$ cat config.mk
export PLATFORM = ihp-sg13g2
export DESIGN_NAME = mem_port_arbiter
export DESIGN_NICKNAME = d
export VERILOG_FILES = /design/src/rtl/mem_port_arbiter.sv
export SDC_FILE = /design/constraint.sdc
export NUM_CORES = 1
export LEC_CHECK = 0
export BUFFER_PORTS_ARGS = -buffer_cell sg13g2_buf_2
export CORE_MARGIN = 20
export CORE_UTILIZATION = 31
export DETAILED_ROUTE_END_ITERATION = 10
export GPL_TIMING_DRIVEN = 1
export MAX_ROUTING_LAYER = Metal4
export PLACE_DENSITY_LB_ADDON = 0.25
export SYNTH_ARGS = -nofsm -noshare
export SYNTH_HDL_FRONTEND = slang
export SYNTH_SLANG_ARGS = --single-unit
$ cat constraint.sdc
create_clock -name clock -period 1.3 [get_ports clock]
set_clock_uncertainty 0.2 [all_clocks]
set_input_delay 0.065 -clock clock [delete_from_list [all_inputs] [get_ports clock]]
set_output_delay 0.065 -clock clock [all_outputs]
set_load 0.01 [all_outputs]
$ cat src/rtl/mem_port_arbiter.sv
// Shares one memory port between instruction fetch and load/store.
// One transaction in flight; data has priority with a starvation escape.
module mem_port_arbiter #(
    parameter int ADDR_W       = 32,
    parameter int DATA_W       = 32,
    parameter int STARVE_LIMIT = 4
) (
    input  logic                clock,
    input  logic                reset,
    input  logic                instr_req_i,
    input  logic [ADDR_W-1:0]   instr_addr_i,
    output logic                instr_gnt_o,
    output logic                instr_rvalid_o,
    output logic [DATA_W-1:0]   instr_rdata_o,
    input  logic                data_req_i,
    input  logic                data_we_i,
    input  logic [DATA_W/8-1:0] data_be_i,
    input  logic [ADDR_W-1:0]   data_addr_i,
    input  logic [DATA_W-1:0]   data_wdata_i,
    output logic                data_gnt_o,
    output logic                data_rvalid_o,
    output logic [DATA_W-1:0]   data_rdata_o,
    output logic                mem_req_o,
    output logic                mem_we_o,
    output logic [DATA_W/8-1:0] mem_be_o,
    output logic [ADDR_W-1:0]   mem_addr_o,
    output logic [DATA_W-1:0]   mem_wdata_o,
    output logic                mem_instr_o,
    input  logic                mem_gnt_i,
    input  logic                mem_rvalid_i,
    input  logic [DATA_W-1:0]   mem_rdata_i
);

    localparam int BE_W = DATA_W / 8;
    localparam logic [3:0] LIMIT = 4'(STARVE_LIMIT);

    typedef enum logic [1:0] {
        IDLE,
        WAIT_GNT,
        WAIT_RVALID
    } state_e;

    typedef enum logic [1:0] {
        OWN_NONE,
        OWN_INSTR,
        OWN_DATA
    } owner_e;

    state_e     state_q, state_d;
    owner_e     owner_q, owner_d;
    logic [3:0] starve_q, starve_d;

    logic arb_point;
    logic instr_wins;
    logic in_gnt;
    logic in_rsp;
    logic own_i;
    logic own_d;

    assign arb_point  = (state_q == IDLE) ||
                        ((state_q == WAIT_RVALID) && mem_rvalid_i);
    assign instr_wins = instr_req_i &&
                        (!data_req_i || (starve_q == LIMIT));

    // Next state: accept on grant, re-arbitrate when idle or on response.
    always_comb begin
        state_d  = state_q;
        owner_d  = owner_q;
        starve_d = starve_q;
        if ((state_q == WAIT_GNT) && mem_gnt_i) begin
            state_d = WAIT_RVALID;
        end
        if (arb_point) begin
            if (instr_wins) begin
                state_d  = WAIT_GNT;
                owner_d  = OWN_INSTR;
                starve_d = '0;
            end else if (data_req_i) begin
                state_d = WAIT_GNT;
                owner_d = OWN_DATA;
                if (!instr_req_i) begin
                    starve_d = '0;
                end else if (starve_q != LIMIT) begin
                    starve_d = starve_q + 4'd1;
                end
            end else begin
                state_d  = IDLE;
                owner_d  = OWN_NONE;
                starve_d = '0;
            end
        end
    end

    // State, owner and starvation counter registers.
    always_ff @(posedge clock) begin
        if (reset) begin
            state_q  <= IDLE;
            owner_q  <= OWN_NONE;
            starve_q <= '0;
        end else begin
            state_q  <= state_d;
            owner_q  <= owner_d;
            starve_q <= starve_d;
        end
    end

    // Outputs are silenced while reset is high so an abandoned
    // transaction cannot leak a grant or response.
    assign in_gnt = !reset && (state_q == WAIT_GNT);
    assign in_rsp = !reset && (state_q == WAIT_RVALID) && mem_rvalid_i;
    assign own_i  = (owner_q == OWN_INSTR);
    assign own_d  = (owner_q == OWN_DATA);

    // Memory request fields follow the owner's held request.
    always_comb begin
        mem_req_o   = in_gnt;
        mem_instr_o = in_gnt && own_i;
        mem_we_o    = 1'b0;
        mem_be_o    = '0;
        mem_addr_o  = '0;
        mem_wdata_o = '0;
        if (in_gnt && own_i) begin
            mem_be_o   = {BE_W{1'b1}};
            mem_addr_o = instr_addr_i;
        end else if (in_gnt && own_d) begin
            mem_we_o    = data_we_i;
            mem_be_o    = data_be_i;
            mem_addr_o  = data_addr_i;
            mem_wdata_o = data_wdata_i;
        end
    end

    // Grant and response routing back to the owner only.
    always_comb begin
        instr_gnt_o    = in_gnt && own_i && mem_gnt_i;
        data_gnt_o     = in_gnt && own_d && mem_gnt_i;
        instr_rvalid_o = in_rsp && own_i;
        data_rvalid_o  = in_rsp && own_d;
        instr_rdata_o  = instr_rvalid_o ? mem_rdata_i : '0;
        data_rdata_o   = data_rvalid_o ? mem_rdata_i : '0;
    end

    // The owner must keep requesting until its grant arrives.
    a_owner_holds_req : assert property (
        @(posedge clock) disable iff (reset)
        (state_q == WAIT_GNT) |->
            (own_i ? instr_req_i : data_req_i)
    );

endmodule

==> impl_metrics.yaml, run 1 <==
timing:
  drv_fanout: 0
  worst_slew_margin: 0.904
  timing_worst_slew_pin_value_ps: 240
  setup_viol_count_final: 55
  fin_ws_ps: -40.5
  slew_viol_final: 0
  fin_crit_sh: 1.03
  tns_ps: -846
  timing.final.hold_violations: 0
  layout_min_cycle_time_ps: 1340
  max_freq_mhz: 746
  grt_setup_unrepaired: "yes"
hold_path:
  timing.hold.worst.class: "in2reg"
cells_and_area:
  synthToLayoutAreaGrowth_pct: 125
  seqCellArea_sq_um: 399
  multi_input_comb_area_sq_um: 1790
  post_route_cells_drive_above_1_share: 0.573
  post-route-util: 0.748
  fillCellCount: 375
  num-nets-final: 719
  num_antenna_cells: 0
synthesis:
  synth.most_common_cell: "and2_1"
  synth-main-ff-cell: "dfrbpq_1"
  ys_seq_elements: 8
  yosys.area.top_type_share: 0.343
  synth.lib_cells_used.distinct: 24
  synth.avg_cell_area_sq_um: 10.9
  synth.cell_area_sq_um: 2670
  synth_sequential_area_ratio: 0.147
  post_synth_main_area_contributors: "and2_1, dfrbpq_1, a22oi_1, buf_8, inv_1"
  synth_area_leader_cell: "and2_1"
  synth_commonest_cells: "and2_1, inv_1, a22oi_1, nand2_1, buf_8"
  synthesis.instances: 246
  yosysWarningCount: 1
floorplan:
  ios: 278
  die_y_um: 133
  floorplan.initialDensity: 0.332
  core_sq_um: 8050
  floorplan.die.width_um: 133
  tapCellCount: 0
  placement_rows: 23
  die_area_sq_um: 17600
power:
  power.static_leakage_nw: 199
  combPwrFrac: 0.406
  net-switching-power_uw: 211
  power.total_uw: 880
  clockPowerShare: 0.158
  switching_share: 0.240
  power.density_nw_per_um2: 146
  vdd_ir_drop_max_uv: 3020
  intPower_uw: 669
  sequentialPowerShare: 0.436
clock_tree:
  ctsHtreeMaxLevel: 1
  buffer_depth_of_the_longest_clock_path: 2
  clock_sink_count: 8
  ctsRootBufferMaster: "buf_4"
  cts_buffers: 3
  insertion_delay_ps: 160
  clk_pin_slew_ps: 40
  cts_tree: "done"
critical_path:
  maximum_fanout_encountered_on_the_critical_timing_path: 5
  timing.critical_path.cells: "nand2b_1 -> nor3_2 -> buf_2 -> buf_8 -> and2_1 -> buf_2"
  slowest_stage: "dfrbpq_2"
  timing.critical_path.from_type: "flop"
  worst_ep_required_time_ps: 1030
  worst_ep_arrival_time_ps: 1080
  timing.critical_path.mode_cell: "buf_2"
  timing.critical_path.slowest_cell_delay_ps: 190
  critical_path.endpoint_type: "primary output"
  timing.setup.critical_path_class: "reg2out"
detailed_routing:
  number_of_optimization_iterations_in_the_first_detailed_route_pass: 4
  via_count: 2788
  ant_nets: 0
  drt-wirelength-per-cell_um: 27.8
  drt-total-wl_um: 16100
  route.detailed.drc: 0
  drt_iter0_markers: 295
  avg_vias_per_cell: 4.82
place:
  port_buffers: 277
  placement.setup.worst_slack_ps: -39.6
  hpwl_um: 13900
  placer_s_final_routability_congestion_estimate: 0.875
run:
  max_cap_violations: 0
global_route:
  maximum_number_of_pins_on_one_net_before_global_route_repair: 9
  vias_in_the_first_global_route: 2756
  grt_util_all_layers: 0.162
  globalRoute.totalOverflow: 0
  antenna_found_initial: 0
  grt_first_pass_wirelength_um: 22000
run_status:
  status: "complete, but fails checks"
  violations: "setup timing"
[final timing paths]
| kind | depth (start not counted) | endpoint | from | slack, ps |
|---|---|---|---|---|
| setup / recovery | 6 | mem_wdata_o[1] | owner_q[0] | -40 |
| hold / removal | 4 | state_q[0] | reset | 70 |
| setup reg to reg | 10 | owner_q[1] | state_q[0] | 80 |
| hold reg to reg | 2 | owner_q[1] | owner_q[1] | 100 |
[placed cells by master, fill, tap and decap left out, types with 5 or more instances in the layout]
cell type	Yosys	final
buf_2	5	292
and2_1	101	100
inv_1	33	33
a22oi_1	32	32
buf_1	0	20
buf_8	9	17
nand2_1	10	9
tiehi	1	8
nor2b_1	6	6
buf_16	0	6
nor2_1	5	5
o21ai_1	5	5
dlygate4sd3_1	0	5
[registers in the layout, indices dropped and copies added (netlist names)]
name / flops
starve_q: 4
state_q: 2
owner_q: 2
[per-stage QoR]
step           hold slack (ps)  instance area (sq um)  cells
2_1_floorplan            -79.1                   2720    253
3_3_place_gp              36.4                   5220    543
3_5_place_dp              40.6                   5230    544
4_1_cts                   59.1                   5820    572
5_1_grt                    115                   6020    578
6_report                  74.3                   6020    578
[worst max-delay path: cells and delay by family (launching register included)]
| family | cells | cell delay, ps |
|---|---|---|
| buffers and inverters | 3 | 350 |
| and+or+nand+nor | 3 | 380 |
| DFF | 1 | 190 |
[power by group through the flow]
stage / clock network, mW / registers (mW) / logic, mW
2_1_floorplan: 0 / 0.383 / 0.100
3_3_place_gp: 0 / 0.386 / 0.291
3_5_place_dp: 0 / 0.387 / 0.297
4_1_cts: 0.145 / 0.384 / 0.337
5_1_grt: 0.160 / 0.387 / 0.385
6_report: 0.139 / 0.384 / 0.357
[metal layers]
metal,global-route usage,up-vias,wire length (um)
Metal5,-,-,0
Metal4,0.00696,0,773
Metal3,0.182,93,7200
Metal2,0.291,1247,8100
Metal1,-,1448,-
[kinds of logic after synthesis]
kind of cell,synth area share
simple gates,0.480
other cells,0.00272
flops,0.147
buf+inv,0.186
compound gates,0.185
[cell type report]
cell class | instances | area share
flip-flops and latches | 8 | 0.0663
tie cells | 8 | 0.00964
multi-input cells | 186 | 0.298
repair buffers | 340 | 0.589
clock buffers | 3 | 0.00723
inverters | 33 | 0.0298
[what timing repair did]
item	in CTS	in global routing
setup buffers	22	8
pin swaps	67	63
gates resized for setup	45	18
gates cloned	0	0
endpoints found under the setup margin	117	142
hold buffers	5	0
endpoints found under the hold margin	6	0
Note: power is estimated with default switching activity, not from simulation.
==> run 2: changes to the inputs <==
- REMOVE_ABC_BUFFERS: unset -> 1
==> run 2 against run 1 <==
The run still ends with setup timing unresolved. Sequential share of layout area fell by 0.11 points. Worst hold slack improved by 12 ps. Critical path depth rose by 2. First-iteration DRC count fell by 24%. Combinational power barely moved. Via count rose by 3.3%. Design area rose by 1.2%. Utilization rose by 0.92 points.
==> impl_metrics.yaml, run 2 (synthesized netlist as in run 1, its figures left out) <==
place:
  placement.setup.worst_slack_ps: 32.6
  hpwl_um: 15100
  placer_s_final_routability_congestion_estimate: 0.888
  post-place-cells: 547
  port_buffers: 277
critical_path:
  critical-path-top-delay-family: "buffers and inverters"
  timing.critical_path.slowest_cell_delay_ps: 210
  worst_ep_arrival_time_ps: 1120
  worst_ep_required_time_ps: 1030
  worst_r2r_end: "state_q[0]"
  timing.setup.critical_path_class: "reg2out"
  r2r_setup_slack_ps: 100
  timing.critical_path.cells: "nor2_2 -> nand3_1 -> buf_1 -> nor2_2 -> buf_8 -> buf_2 -> and2_1 -> buf_2"
  timing.critical_path.from_type: "flop"
  critical_path.endpoint_type: "primary output"
  worstRegToRegCells: 4
  slowest_stage: "dfrbpq_2"
  r2r-start: "state_q[0]"
  maximum_fanout_encountered_on_the_critical_timing_path: 6
  critical_path.n_buffers_inverters: 4
clock_tree:
  cts_buffers: 3
  cts_tree: "done"
  buffer_depth_of_the_longest_clock_path: 2
  insertion_delay_ps: 160
  clock_sink_count: 8
  ctsRootBufferMaster: "buf_4"
  ctsHtreeMaxLevel: 1
  clk_pin_slew_ps: 40
cells_and_area:
  num_antenna_cells: 0
  post-route-util: 0.757
  stdcell_count: 568
  reg.largest.list: "starve_q: 4 flops, owner_q: 2 flops, state_q: 2 flops"
  largest_reg_flops: 4
  fillCellCount: 396
  layout.cells.most_common_list: "buf_2, and2_1, inv_1"
  num-nets-final: 709
  layout.cells.most_common: "buf_2"
  synthToLayoutAreaGrowth_pct: 128
  post_route_cells_drive_above_1_share: 0.577
  regMostFlops: "starve_q"
power:
  net-switching-power_uw: 216
  clockPowerShare: 0.159
  power.static_leakage_nw: 193
  power.density_nw_per_um2: 145
  combPwrFrac: 0.405
  intPower_uw: 670
  power.total_uw: 887
  switching_share: 0.244
  sequentialPowerShare: 0.437
  vdd_ir_drop_max_uv: 1870
timing:
  timing.final.hold_violations: 0
  grt_setup_unrepaired: "yes"
  setup_viol_count_final: 115
  drv_fanout: 0
  timing_worst_slew_pin_value_ps: 271
  slew_viol_final: 0
  fin_crit_sh: 1.06
  tns_ps: -3260
  fin_ws_ps: -80.3
  max_freq_mhz: 725
  worst_slew_margin: 0.892
  layout_min_cycle_time_ps: 1380
floorplan:
  floorplan.initialDensity: 0.332
  core_sq_um: 8050
  placement_rows: 23
  tapCellCount: 0
  floorplan.die.width_um: 133
  die_area_sq_um: 17600
  ios: 278
  die_y_um: 133
run:
  max_cap_violations: 0
detailed_routing:
  route.detailed.drc: 0
  avg_vias_per_cell: 5.07
  ant_nets: 0
  via_count: 2879
  number_of_optimization_iterations_in_the_first_detailed_route_pass: 4
  drt_iter0_markers: 224
  drt-wirelength-per-cell_um: 30.5
  drt-total-wl_um: 17400
run_status:
  status: "complete, but fails checks"
  violations: "setup timing"
hold_path:
  worst_hold_path.endpoint: "starve_q[0]"
  timing.hold.worst.class: "in2reg"
  hold_path_origin: "mem_rvalid_i"
  hold_path_depth: 5
global_route:
  grt_util_all_layers: 0.169
  antenna_found_initial: 0
  globalRoute.totalOverflow: 0
  vias_in_the_first_global_route: 2753
  grt_first_pass_wirelength_um: 22500
  maximum_number_of_pins_on_one_net_before_global_route_repair: 9
run 2: power by group through the flow:
stage / logic (mW) / registers, mW / clock network (mW)
global placement: 0.292 / 0.386 / 0
floorplan: 0.0915 / 0.383 / 0
finish: 0.359 / 0.387 / 0.141
global route: 0.385 / 0.391 / 0.151
CTS: 0.337 / 0.385 / 0.144
detailed placement: 0.300 / 0.387 / 0
run 2: layout make-up:
cell class                 instances  area [sq um]  area share
multi-input combinational        186          1800       0.295
tie                                8          58.1     0.00952
sequential                         8           397      0.0652
timing repair buffer             330          3620       0.594
inverter                          33           180      0.0295
clock buffer                       3          43.5     0.00714
run 2: worst max-delay path by stage:
stage / slack (ps) / end / from / cells past startpoint
finish: -80 / instr_rdata_o[17] / state_q[0] / 8
global route: -160 / instr_rdata_o[17] / state_q[0] / 8
CTS: -60 / mem_be_o[0] / owner_q[0] / 6
detailed placement: 30 / mem_addr_o[4] / state_q[0] / 7
global placement: 90 / data_rdata_o[7] / state_q[0] / 7
floorplan: -570 / mem_be_o[0] / state_q[0] / 3
run 2: repair_timing:
item	in CTS	in global routing
setup buffers	7	5
endpoints found under the hold margin	6	0
gates resized for setup	47	24
pin swaps	50	57
setup endpoints to repair	131	137
hold buffers	6	0
gates cloned	0	0
run 2: through the flow:
stage | area (sq um) | hold slack (ps)
2_1_floorplan | 2410 | -79.1
3_3_place_gp | 5230 | 31.5
3_5_place_dp | 5230 | 35.4
4_1_cts | 5740 | 75.6
5_1_grt | 6100 | 115
6_report | 6100 | 86.5
run 2: worst register-to-register path: cells and delay by family (launching register included):
kind | cells | stage delay [ps]
buf+inv | 2 | 470
compound gates | 1 | 100
simple gates | 1 | 90
flops | 1 | 210
run 2: per-layer routing:
metal / wire length, um / GRT usage / share of wire / up-vias
Metal4: 516 / 0.00348 / 0.030 / 0
Metal5: 0 / - / 0 / -
Metal2: 8720 / 0.291 / 0.50 / 1361
Metal1: - / - / - / 1432
Metal3: 8110 / 0.202 / 0.47 / 86
